File: src/rtl/serial_addsub_pkg.sv
// Shared types and constants for the bit-serial adder/subtractor.
package serial_addsub_pkg;

    typedef enum logic [1:0] {
        IDLE,
        RUN,
        DONE
    } state_t;

    localparam logic OP_ADD = 1'b1;
    localparam logic OP_SUB = 1'b0;

    // Width of the bit counter that walks WIDTH operand bits.
    function automatic int cnt_w(input int width);
        return $clog2(width);
    endfunction

endpackage

File: src/rtl/serial_addsub_bit.sv
// One-bit full adder slice; the carry is registered by the caller.
module addsub_bit (
    input  logic a,
    input  logic b,
    input  logic cin,
    output logic s,
    output logic cout
);

    assign s    = a ^ b ^ cin;
    assign cout = (a & b) | (cin & (a ^ b));

endmodule

File: src/rtl/serial_addsub.sv
// Bit-serial WIDTH-bit adder/subtractor, LSB first, one slice plus registered carry.
// Define SERIAL_ADDSUB_OVF_EN to build the signed-overflow flag; otherwise ovf is 0.
module serial_addsub
    import serial_addsub_pkg::*;
#(
    parameter int WIDTH = 8
) (
    input  logic             clk,
    input  logic             rst,
    input  logic             in_valid,
    output logic             in_ready,
    input  logic [WIDTH-1:0] a,
    input  logic [WIDTH-1:0] b,
    input  logic             add_ns,
    output logic             out_valid,
    input  logic             out_ready,
    output logic [WIDTH-1:0] result,
    output logic             cout,
    output logic             ovf
);

    localparam int              CW       = cnt_w(WIDTH);
    localparam logic [CW-1:0]   CNT_LAST = CW'(WIDTH - 1);

    state_t           state_q, state_d;
    logic [CW-1:0]    cnt_q, cnt_d;
    logic [WIDTH-1:0] opa_q, opa_d;
    logic [WIDTH-1:0] opb_q, opb_d;
    logic [WIDTH-1:0] result_q, result_d;
    logic             carry_q, carry_d;
    logic             cout_q, cout_d;
    logic             slice_s, slice_c;
    logic             accept;
    logic             last;

    addsub_bit u_slice (
        .a    (opa_q[0]),
        .b    (opb_q[0]),
        .cin  (carry_q),
        .s    (slice_s),
        .cout (slice_c)
    );

    assign accept = (state_q == IDLE) && in_valid;
    assign last   = (cnt_q == CNT_LAST);

    always_ff @(posedge clk) begin
        if (rst) begin
            state_q <= IDLE;
        end else begin
            state_q <= state_d;
        end
    end

    always_comb begin
        state_d = state_q;
        case (state_q)
            IDLE:    if (in_valid) state_d = RUN;
            RUN:     if (last) state_d = DONE;
            DONE:    if (out_ready) state_d = IDLE;
            default: state_d = IDLE;
        endcase
    end

    always_comb begin
        in_ready  = (state_q == IDLE);
        out_valid = (state_q == DONE);
    end

    // Subtract is a + ~b + 1: invert b on load and seed the carry with the +1.
    always_comb begin
        cnt_d    = cnt_q;
        opa_d    = opa_q;
        opb_d    = opb_q;
        result_d = result_q;
        carry_d  = carry_q;
        cout_d   = cout_q;
        if (accept) begin
            opa_d   = a;
            opb_d   = (add_ns == OP_ADD) ? b : ~b;
            carry_d = (add_ns == OP_SUB);
            cnt_d   = '0;
        end else if (state_q == RUN) begin
            opa_d    = {1'b0, opa_q[WIDTH-1:1]};
            opb_d    = {1'b0, opb_q[WIDTH-1:1]};
            result_d = {slice_s, result_q[WIDTH-1:1]};
            carry_d  = slice_c;
            cnt_d    = cnt_q + CW'(1);
            if (last) cout_d = slice_c;
        end
    end

    always_ff @(posedge clk) begin
        if (rst) begin
            cnt_q    <= '0;
            opa_q    <= '0;
            opb_q    <= '0;
            result_q <= '0;
            carry_q  <= 1'b0;
            cout_q   <= 1'b0;
        end else begin
            cnt_q    <= cnt_d;
            opa_q    <= opa_d;
            opb_q    <= opb_d;
            result_q <= result_d;
            carry_q  <= carry_d;
            cout_q   <= cout_d;
        end
    end

    assign result = result_q;
    assign cout   = cout_q;

`ifdef SERIAL_ADDSUB_OVF_EN
    logic ovf_q, ovf_d;

    // Overflow when the carry into the MSB differs from the carry out of it.
    always_comb begin
        ovf_d = ovf_q;
        if (state_q == RUN && last) ovf_d = carry_q ^ slice_c;
    end

    always_ff @(posedge clk) begin
        if (rst) begin
            ovf_q <= 1'b0;
        end else begin
            ovf_q <= ovf_d;
        end
    end

    assign ovf = ovf_q;
`else
    assign ovf = 1'b0;
`endif

endmodule

File: config.mk
export PLATFORM = ihp-sg13g2
export DESIGN_NAME = serial_addsub
export DESIGN_NICKNAME = d
export VERILOG_FILES = /design/src/rtl/serial_addsub_pkg.sv /design/src/rtl/serial_addsub_bit.sv /design/src/rtl/serial_addsub.sv
export SDC_FILE = /design/constraint.sdc
export NUM_CORES = 1
export LEC_CHECK = 0
export ABC_AREA = 1
export BUFFER_PORTS_ARGS = -buffer_cell sg13g2_buf_2
export CAP_MARGIN = 20
export CORE_MARGIN = 20
export CORE_UTILIZATION = 40
export DETAILED_ROUTE_END_ITERATION = 16
export PLACE_DENSITY = 0.58
export SLEW_MARGIN = 20
export SYNTH_ARGS = -nofsm -noshare
export SYNTH_HDL_FRONTEND = slang
export SYNTH_SLANG_ARGS = --single-unit
File: constraint.sdc
create_clock -name clk -period 2.5 [get_ports clk]
set_clock_uncertainty 0.15 [all_clocks]
set_input_delay 0.375 -clock clk [delete_from_list [all_inputs] [get_ports clk]]
set_output_delay 0.375 -clock clk [all_outputs]
set_load 0.005 [all_outputs]
# Word level (Yosys, flattened, before mapping)
# Cells that the tools add are included.
# classes
add_sub_neg,1
n_eq_ne,6
muxes,11
bitwise_logic,8
n_reduce_logical,7
# ops
operator,count
8-bit two-way mux,5
8-bit NOT,1
2-bit two-way mux,3
2-bit case mux with 3 select lines,1
3-bit AND reduction,2
2-bit inequality test (second input constant),2
3-bit by 1-bit adder with 3-bit output (second input constant),1
3-bit == test (second input constant),1
1-bit AND,2
2-bit by 1-bit == test with 1-bit output (second input constant),1
2-bit == test (second input constant),1
2-bit zero test,1
1-bit two-way mux,2
2-bit by 1-bit inequality test with 1-bit output (second input constant),1
1-bit NOT,2
2-bit AND reduction,1
2-bit nonzero test,1
2-bit OR reduction,1
1-bit XOR,2
1-bit logical AND,1
1-bit OR,1
# word_totals
ff_bits,31
inputBits,21
output_inout_bits,12
word_cells,40

# Longest topological paths before layout
# Gate-level depths: netlist of the first run.
# depth
word_depth,5
ltp_mapped,8
mapped_depth_nobuf,7

# Hierarchy
# Synthesis of the first run repeated with hierarchy kept, for this count alone.
# unflattened
cells_unflattened,210
hier_area_um2,3097.1
# by_module_without_submodules
mod,instances,cells_each,area_each_um2,seq_area_each_um2
serial_addsub,1,199,3008.2,1518.7
addsub_bit,1,11,88.9,0.0

# Worst setup path before layout of the first run
# OpenSTA, ideal clock, no wires.
# synth_path
path_type,input to register
start,input in_valid
end,register opb_q[1]
setup_time_ns,0.122
arrival_time_ns,0.795
required_ns,2.228
path_slack_ns,1.432
stages,6
path_buffers,2
cell_sequence,o21ai_1 > buf_2 > buf_8 > nand2_1 > nor2b_1 > nor2_1
# synth_between
elab_chain_cells,2
word_cells_on_any_way,3
cone_classes,mux (1); reduce/logical (2)
# synth_rtl
element,line,text
from (decl),serial_addsub.sv:10,"input logic in_valid,"
1-bit logical AND (*),serial_addsub.sv:44,assign accept = (state_q == IDLE) && in_valid;
8-bit two-way mux / 2-bit nonzero test (equally long branches),--,
to (signal assigned),serial_addsub.sv:104,opb_q <= opb_d;
to (decl),serial_addsub.sv:28,"logic [WIDTH-1:0] opb_q, opb_d;"
# Mark *: on every way between the ends. The rest lies on a longest branch, timed or not.
# A chain may end at the register's enable or synchronous reset.

# Worst setup path after layout of the first run
# layout_path
start,register state_q[0]
end,register opa_q[3]
# layout_between
elab_chain_cells,3
word_cells_on_any_way,5
cone_classes,eq/ne (1); mux (1); reduce/logical (3)
# layout_rtl
element,line,text
from (decl),serial_addsub.sv:25,"state_t state_q, state_d;"
from (signal assigned),serial_addsub.sv:51,state_q <= state_d;
2-bit zero test,serial_addsub.sv:44,
1-bit logical AND,serial_addsub.sv:44,
8-bit two-way mux / 2-bit nonzero test (equally long branches),--,
to (signal assigned),serial_addsub.sv:103,opa_q <= opa_d;
to (decl),serial_addsub.sv:27,"logic [WIDTH-1:0] opa_q, opa_d;"
# Several ways; a longest one is shown, not always the timed one.

==> flow_metrics.env, run 1 <==
export IMPL_fin_nets=303
export IMPL_holdWs_ns=0.145
export IMPL_cts_htree_levels=3
export IMPL_hold_path_depth=2
export IMPL_first_pass_iters=4
export IMPL_synthDistinctLibCells=25
export IMPL_worst_r2r_cell_count=6
export IMPL_timing_critical_path_mode_cell="sg13g2_buf_1"
export IMPL_drt_drc_violations_left=0
export IMPL_clock_tree_from_tritoncts="built"
export IMPL_r2r_end="opa_q[3]"
export IMPL_yosysWarningCount=1
export IMPL_placement_rows=22
export IMPL_crit_reg2reg_launch="state_q[0]"
export IMPL_die_extent_in_x_um=127
export IMPL_synth_cells=208
export IMPL_regToRegSetupSlack_ns=1.24
export IMPL_route_final_wire_length_um=4900
export IMPL_floorplan_io_pins=33
export IMPL_synthDominantAreaCellType="sg13g2_dfrbpq_1"
export IMPL_critPathSlowestCell="sg13g2_dfrbpq_1"
export IMPL_grt_setup_unrepaired="no"
export IMPL_yosys_area_top_type_share_pct=49.9
export IMPL_timing_hold_violations_final=0
export IMPL_hold_path_startpoint="rst"
export IMPL_core_area_mm2=0.00722
export IMPL_final_max_slew_violation_count=0
export IMPL_criticalPathCategory="reg2reg"
export IMPL_critPathArrivalTime_ns=1.21
export IMPL_cts_buffer_depth=2
export IMPL_worstSkewPairLatency_ns=0.22
export IMPL_worstMarginPinSlew_ns=0.199
export IMPL_grt_antenna_before_repair=0
export IMPL_initial_utilization_pct=42.1
export IMPL_clk_pin_slew_worst_paths_ns=0.04
export IMPL_tns_ns=0
export IMPL_cts_root_buf="sg13g2_buf_4"
export IMPL_required_ns=2.45
export IMPL_final_util_pct=50.3
export IMPL_cell_area_synth_mm2=0.00304
export IMPL_grt_pass1_vias=1354
export IMPL_final_layout_size_suffix_gt1_share_pct=19.2
export IMPL_layout_cells_most_common="sg13g2_nand2_1"
export IMPL_syn_avg_cell_area_um2=14.6
export IMPL_cpLargestDelayFamily="buffers and inverters"
export IMPL_worstHoldPathType="in2reg"
export IMPL_path_cells="o21ai_1 > buf_1 > buf_1 > nand2_1 > nor2b_1 > nor2_1"
export IMPL_ir_worst_vdd_uv=2060
export IMPL_filler_cell_count=468
export IMPL_fp_dieArea_mm2=0.0162
export IMPL_final_cell_mix="sg13g2_nand2_1 (48), sg13g2_dfrbpq_1 (31), sg13g2_tiehi (31), sg13g2_buf_2 (31), sg13g2_nor2_1 (24)"
export IMPL_whs_endpoint="state_q[0]"
export IMPL_maxSlewHeadroom_pct=92.1
export IMPL_max_cap_viol_count=0
export IMPL_floorplan_die_height_um=127
export IMPL_worst_path_largest_cell_delay_ns=0.23
export IMPL_cts_hold_buf=0
export IMPL_grt_overflow_total=0
export IMPL_flow_area_growth_from_synthesis_pct=19.2
export IMPL_routability_congestion_estimate=0.489
export IMPL_synth_area_leaders="sg13g2_dfrbpq_1 (50%), sg13g2_nand2_1 (11%), sg13g2_nor2_1 (5.7%)"
export IMPL_status="finished, final reports clean"
export IMPL_p_leak_nw=230
export IMPL_wire_length_of_the_first_global_routing_pass_um=7930
export IMPL_vias_per_cell=4.56
export IMPL_fmax_mhz=796
export IMPL_power_density_mw_per_mm2=297
export IMPL_start_kind="register"
export IMPL_grt_max_degree=9
export IMPL_worst_path_buf_inv=2
export IMPL_timing_final_crit_period_ns=1.26
export IMPL_endpoint_kind="register"
export IMPL_synth_seq_area_share_pct=49.9
export IMPL_synthFlopType="sg13g2_dfrbpq_1"
export IMPL_crit_path_max_fanout=8
export IMPL_io_buffers=31
export IMPL_groute_usage_overall_pct=4.63
export IMPL_fanout_violations=0
export IMPL_drt_wirelength_per_cell_um=17.4
export IMPL_report_final_setup_viol=0
export IMPL_detailed_place_hpwl_um=3830
export IMPL_cts_inserted_buffers=9
export IMPL_drt_first_iter_violations=46
export IMPL_postCtsSetupBuffers=0
export IMPL_tcrit_tclk_final_pct=50.3
export IMPL_num_tap_cells=0
export IMPL_vias=1281
export IMPL_drtAntennaViolNets=0
export IMPL_antenna_diode_count=0
export IMPL_numClockSinks=31
export IMPL_ctsResizeCount=0
export IMPL_ys_seq_elements=31
==> layer usage <==
metal	routed length (um)	track usage [%]	part of all wire, %	up-vias
Metal2	2770	11.9	57	496
Metal3	2100	7.18	43	7
Metal4	27	0	0.55	0
Metal5	0	0	0	-
Metal1	-	-	-	778
==> synthesized netlist by cell type (2+ instances only) <==
cell             number
sg13g2_a21oi_1       12
sg13g2_buf_1          2
sg13g2_buf_2          4
sg13g2_buf_8          3
sg13g2_dfrbpq_1      31
sg13g2_inv_1         18
sg13g2_inv_2          3
sg13g2_nand2_1       48
sg13g2_nand2_2        6
sg13g2_nand2b_1       2
sg13g2_nor2_1        24
sg13g2_nor2_2         2
sg13g2_nor2b_1       16
sg13g2_nor3_1         3
sg13g2_o21ai_1       17
sg13g2_xnor2_1        8
==> kinds of logic after synthesis <==
group           after synthesis  synth area share (%)
simple gates                104                  27.6
buf+inv                      32                  8.76
flops                        31                  49.9
compound gates               30                  9.00
xor+xnor                      9                  4.29
other cells                   2                 0.477
==> stage by stage <==
step / power (mW) / worst slack [ns] / area (um^2) / instances
6_report: 1.08 / 1.24 / 3630 / 281
5_1_grt: 1.12 / 1.14 / 3630 / 281
4_1_cts: 1.09 / 1.21 / 3630 / 281
3_5_place_dp: 0.835 / 1.00 / 3490 / 271
3_3_place_gp: 0.834 / 1.03 / 3490 / 271
2_1_floorplan: 0.804 / 1.43 / 3260 / 238
==> power by group <==
part	total [mW]	internal (mW)	switching, mW
registers	0.722	0.710	0.0124
clock network	0.253	0.133	0.121
logic	0.103	0.0449	0.0581
total	1.08	0.887	0.191
==> flip-flops by register name (all words and copies together), names as in the netlist <==
register,count
result,8
cout,1
carry_q,1
cnt_q,3
opa_q,8
opb_q,8
state_q,2
==> cell type report <==
type,instances,area [um^2],share of cell area [%]
clock buffers,9,131,3.60
clock inverters,1,5.44,0.150
inverters,22,131,3.60
flip-flops and latches,31,1520,41.8
tie cells,32,232,6.40
repair buffers,43,368,10.1
multi-input cells,143,1240,34.3
==> worst max-delay path by stage <==
stage / startpoint / to / cells after the start
after floorplan: in_valid / opb_q[1] / 6
after global placement: in_valid / opa_q[5] / 7
after detailed placement: in_valid / opa_q[4] / 7
after CTS: state_q[0] / opa_q[3] / 6
after global routing: state_q[0] / opa_q[6] / 6
final: state_q[0] / opa_q[3] / 6
Note: power is estimated with default switching activity, not from simulation.
==> run 2: changes to the inputs <==
Settings changed: PLACE_DENSITY 0.58 to 0.6.
Clock period 2.5 ns to 1.15 ns, I/O delays scaled along.
==> flow_metrics.env, run 2 (same netlist as run 1, synthesis figures left out) <==
export IMPL_critPathSlowestCell="sg13g2_dlygate4sd3_1"
export IMPL_groute_usage_overall_pct=4.89
export IMPL_dr_max_layer_used="Metal4"
export IMPL_criticalPathCategory="in2reg"
export IMPL_drt_metal2_wl_um=2960
export IMPL_timing_final_crit_period_ns=1.09
export IMPL_grt_max_degree=9
export IMPL_max_cap_viol_count=0
export IMPL_wire_length_of_the_first_global_routing_pass_um=8580
export IMPL_timing_critical_path_mode_cell="sg13g2_buf_2"
export IMPL_drt_drc_violations_left=0
export IMPL_required_ns=1.08
export IMPL_grt_antenna_before_repair=0
export IMPL_worst_path_largest_cell_delay_ns=0.36
export IMPL_antenna_diode_count=0
export IMPL_detailed_place_hpwl_um=4120
export IMPL_holdWs_ns=0.0203
export IMPL_fp_dieArea_mm2=0.0162
export IMPL_fin_nets=310
export IMPL_cts_htree_levels=3
export IMPL_route_metal3_wl_um=2150
export IMPL_report_final_setup_viol=0
export IMPL_worstHoldPathType="in2reg"
export IMPL_worstSkewPairLatency_ns=0.22
export IMPL_drt_first_iter_violations=30
export IMPL_finish_cell_count_without_fillers=288
export IMPL_final_cell_mix="sg13g2_nand2_1 (48), sg13g2_buf_2 (35), sg13g2_dfrbpq_1 (31), sg13g2_tiehi (31), sg13g2_nor2_1 (24)"
export IMPL_worst_path_buf_inv=4
export IMPL_regToRegSetupSlack_ns=0.08
export IMPL_numClockSinks=31
export IMPL_fin_total_pwr_mw=2.35
export IMPL_dp_cells=274
export IMPL_die_extent_in_x_um=127
export IMPL_io_buffers=31
export IMPL_floorplan_die_height_um=127
export IMPL_clk_pin_slew_worst_paths_ns=0.03
export IMPL_route_metal4_wl_um=28
export IMPL_cts_inserted_buffers=9
export IMPL_power_density_mw_per_mm2=626
export IMPL_fanout_violations=0
export IMPL_clock_tree_from_tritoncts="built"
export IMPL_placement_rows=22
export IMPL_final_max_slew_violation_count=0
export IMPL_layout_cells_most_common="sg13g2_nand2_1"
export IMPL_grt_pass1_vias=1473
export IMPL_endpoint_kind="register"
export IMPL_final_layout_size_suffix_gt1_share_pct=21.5
export IMPL_worstMarginPinSlew_ns=0.171
export IMPL_core_area_mm2=0.00722
export IMPL_maxSlewHeadroom_pct=93.2
export IMPL_initial_utilization_pct=42.1
export IMPL_ir_worst_vdd_uv=14400
export IMPL_num_tap_cells=0
export IMPL_floorplan_io_pins=33
export IMPL_route_final_wire_length_um=5150
export IMPL_routability_congestion_estimate=0.498
export IMPL_path_cells="dlygate4sd3_1 > buf_2 > inv_1 > buf_2 > o21ai_1 > a21oi_1"
export IMPL_start_kind="input port"
export IMPL_grt_overflow_total=0
export IMPL_cts_buffer_depth=2
export IMPL_drtAntennaViolNets=0
export IMPL_final_design_area_no_fill_mm2=0.00375
export IMPL_critPathArrivalTime_ns=1.02
export IMPL_vias_per_cell=4.61
export IMPL_p_leak_nw=229
export IMPL_grt_setup_unrepaired="no"
export IMPL_tcrit_tclk_final_pct=94.9
export IMPL_timing_hold_violations_final=0
export IMPL_cts_root_buf="sg13g2_buf_4"
export IMPL_first_pass_iters=4
export IMPL_cpLargestDelayFamily="buffers and inverters"
export IMPL_fmax_mhz=917
export IMPL_vias=1329
export IMPL_flow_area_growth_from_synthesis_pct=23.3
export IMPL_tns_ns=0
export IMPL_drt_wirelength_per_cell_um=17.9
export IMPL_status="finished, final reports clean"
export IMPL_postPlaceCellArea_mm2=0.00357
export IMPL_crit_path_max_fanout=8
==> run 2: changes by cell type in the layout (fill, tap and decap cells not counted) <==
cell	before	now
sg13g2_buf_4	9	11
sg13g2_buf_1	12	9
sg13g2_dlygate4sd3_1	0	2
sg13g2_buf_8	0	2
sg13g2_buf_2	31	35
==> run 2: repair_timing <==
item                                    in CTS  in global routing
hold buffers                                 1                  1
hold endpoints to repair                     2                  1
endpoints found under the setup margin       1                 19
pin swaps                                    1                  1
gates resized for setup                      0                  1
setup buffers                                0                  2
==> run 2: routing by layer <==
layer | track usage [%] | vias to the layer above
Metal5 | 0 | -
Metal3 | 7.80 | 8
Metal4 | 0 | 0
Metal1 | - | 792
Metal2 | 12.3 | 529
==> run 2: layout make-up <==
class,instances,area [um^2]
Fill cell,442,3470
Sequential cell,31,1520
Multi-Input combinational cell,143,1240
Timing Repair Buffer,50,492
Tie cell,32,232
Clock buffer,9,131
Inverter,22,131
Clock inverter,1,5.44
==> run 2: power breakdown <==
group | total [mW] | internal, mW | switching (mW)
logic | 0.254 | 0.119 | 0.135
clock network | 0.525 | 0.288 | 0.237
registers | 1.57 | 1.54 | 0.0277
==> run 2: final timing paths <==
path / from / end / cells past startpoint
max: rst / result[5] / 6
min: out_ready / state_q[1] / 3
max reg2reg: state_q[0] / cnt_q[2] / 6
min reg2reg: opb_q[7] / opb_q[7] / 2
==> run 2: stage by stage <==
| stage | worst slack, ns | util, % |
|---|---|---|
| 2_1_floorplan | 0.202 | - |
| 3_3_place_gp | 0.0474 | 49.4 |
| 3_5_place_dp | -0.0129 | 49.4 |
| 4_1_cts | 0.000356 | 51.5 |
| 5_1_grt | 0.0161 | 52.0 |
| 6_report | 0.0591 | 52.0 |
==> run 2: tightest hold or removal path, delay by kind of cell <==
kind | cells | cell delay (ns)
and+or+nand+nor | 1 | 0.06
buffers and inverters | 1 | 0.05
AOI/OAI and AO/OA | 1 | 0.06
==> run 3: changes to the inputs <==
Settings changed: RECOVER_POWER from default to 100.
==> flow_metrics.env, run 3 (same netlist as run 1, synthesis figures left out) <==
export IMPL_status="finished, final reports clean"
export IMPL_worst_path_buf_inv=4
export IMPL_cpLargestDelayFamily="buffers and inverters"
export IMPL_initial_utilization_pct=42.1
export IMPL_tns_ns=0
export IMPL_ir_worst_vdd_uv=14400
export IMPL_fp_dieArea_mm2=0.0162
export IMPL_tcrit_tclk_final_pct=94.9
export IMPL_fmax_mhz=916
export IMPL_vias=1341
export IMPL_cts_root_buf="sg13g2_buf_4"
export IMPL_layout_cells_most_common="sg13g2_nand2_1"
export IMPL_fin_total_pwr_mw=2.34
export IMPL_antenna_diode_count=0
export IMPL_cts_htree_levels=3
export IMPL_dp_slack_ns=-0.0129
export IMPL_required_ns=1.08
export IMPL_grt_max_degree=9
export IMPL_die_extent_in_x_um=127
export IMPL_grt_setup_unrepaired="no"
export IMPL_num_tap_cells=0
export IMPL_cts_inserted_buffers=9
export IMPL_start_kind="input port"
export IMPL_grt_pass1_vias=1473
export IMPL_maxSlewHeadroom_pct=93.2
export IMPL_worstSkewPairLatency_ns=0.22
export IMPL_first_pass_iters=4
export IMPL_drtAntennaViolNets=0
export IMPL_timing_critical_path_mode_cell="sg13g2_buf_2"
export IMPL_final_worst_path_setup_slack_ns=0.0582
export IMPL_path_cells="dlygate4sd3_1 > buf_2 > inv_1 > buf_2 > o21ai_1 > a21oi_1"
export IMPL_grt_antenna_before_repair=0
export IMPL_dp_cells=274
export IMPL_floorplan_die_height_um=127
export IMPL_detailed_place_hpwl_um=4120
export IMPL_io_buffers=31
export IMPL_final_cell_mix="sg13g2_nand2_1 (48), sg13g2_dfrbpq_1 (31), sg13g2_tiehi (31), sg13g2_buf_2 (26), sg13g2_nor2_1 (25)"
export IMPL_grt_overflow_total=0
export IMPL_cts_buffer_depth=2
export IMPL_clk_pin_slew_worst_paths_ns=0.03
export IMPL_wire_length_of_the_first_global_routing_pass_um=8580
export IMPL_clock_tree_from_tritoncts="built"
export IMPL_groute_usage_overall_pct=4.89
export IMPL_p_leak_nw=229
export IMPL_power_density_mw_per_mm2=629
export IMPL_worstHoldPathType="in2reg"
export IMPL_final_layout_size_suffix_gt1_share_pct=17.7
export IMPL_timing_final_crit_period_ns=1.09
export IMPL_worstMarginPinSlew_ns=0.171
export IMPL_endpoint_kind="register"
export IMPL_route_final_wire_length_um=5110
export IMPL_report_final_setup_viol=0
export IMPL_criticalPathCategory="in2reg"
export IMPL_max_cap_viol_count=0
export IMPL_drt_drc_violations_left=0
export IMPL_vias_per_cell=4.66
export IMPL_numClockSinks=31
export IMPL_core_area_mm2=0.00722
export IMPL_floorplan_io_pins=33
export IMPL_drt_first_iter_violations=32
export IMPL_final_util_pct=51.6
export IMPL_placement_rows=22
export IMPL_critPathArrivalTime_ns=1.02
export IMPL_timing_hold_violations_final=0
export IMPL_crit_path_max_fanout=8
export IMPL_flow_area_growth_from_synthesis_pct=22.4
export IMPL_critPathSlowestCell="sg13g2_dlygate4sd3_1"
export IMPL_fanout_violations=0
export IMPL_routability_congestion_estimate=0.498
export IMPL_drt_wirelength_per_cell_um=17.7
export IMPL_worst_path_largest_cell_delay_ns=0.36
export IMPL_finish_cell_count_without_fillers=288
export IMPL_fin_nets=310
export IMPL_final_max_slew_violation_count=0
run 3: changes by cell type in the layout (fill, tap and decap cells not counted):
cell / change
sg13g2_buf_1: +10
sg13g2_buf_2: -9
sg13g2_buf_4: -1
sg13g2_nor2_1: +1
sg13g2_nor2_2: -1
run 3: worst paths after layout:
| check | from | to | slack, ns | cells past startpoint |
|---|---|---|---|---|
| setup / recovery | rst | result[5] | 0.06 | 6 |
| setup reg to reg | state_q[0] | cnt_q[2] | 0.09 | 6 |
| hold / removal | out_ready | state_q[1] | 0.02 | 3 |
| hold reg to reg | result[6] | result[6] | 0.16 | 2 |
run 3: stage by stage:
stage	area (um^2)	hold WS, ns
after global placement	3570	0.141
after CTS	3720	0.00575
after global routing	3730	0.00529
final	3730	0.0209
after floorplan	3260	0.130
after detailed placement	3570	0.149
run 3: layout make-up:
class                           count  area, um^2
Sequential cell                    31        1520
Clock buffer                        9         131
Multi-Input combinational cell    143        1240
Tie cell                           32         232
Timing Repair Buffer               50         468
Inverter                           22         131
Fill cell                         450        3500
Clock inverter                      1        5.44
run 3: layer usage:
metal   up-vias  track usage (%)  share of wire (%)  wire (um)
Metal4        0                0               0.57         29
Metal2      537             12.3                 57       2920
Metal1      792                -                  -          -
Metal5        -                0                  0          0
Metal3       12             7.80                 42       2160
run 3: report_power, final:
group	total (mW)	internal, mW	switching, mW
Sequential	1.57	1.54	0.0271
Combinational	0.247	0.113	0.134
Clock	0.526	0.288	0.238
Total	2.34	1.94	0.399
run 3: worst min-delay path, delay by kind of cell:
| kind | cells | cell delay (ns) |
|---|---|---|
| simple gates | 1 | 0.06 |
| compound gates | 1 | 0.06 |
| buf+inv | 1 | 0.05 |
run 3: what timing repair did:
| item | in CTS | in global routing |
|---|---|---|
| endpoints found under the hold margin | 2 | 1 |
| resized for setup | 0 | 1 |
| pin swaps | 1 | 1 |
| setup buffers | 0 | 2 |
| endpoints found under the setup margin | 1 | 19 |
| hold buffers | 1 | 1 |
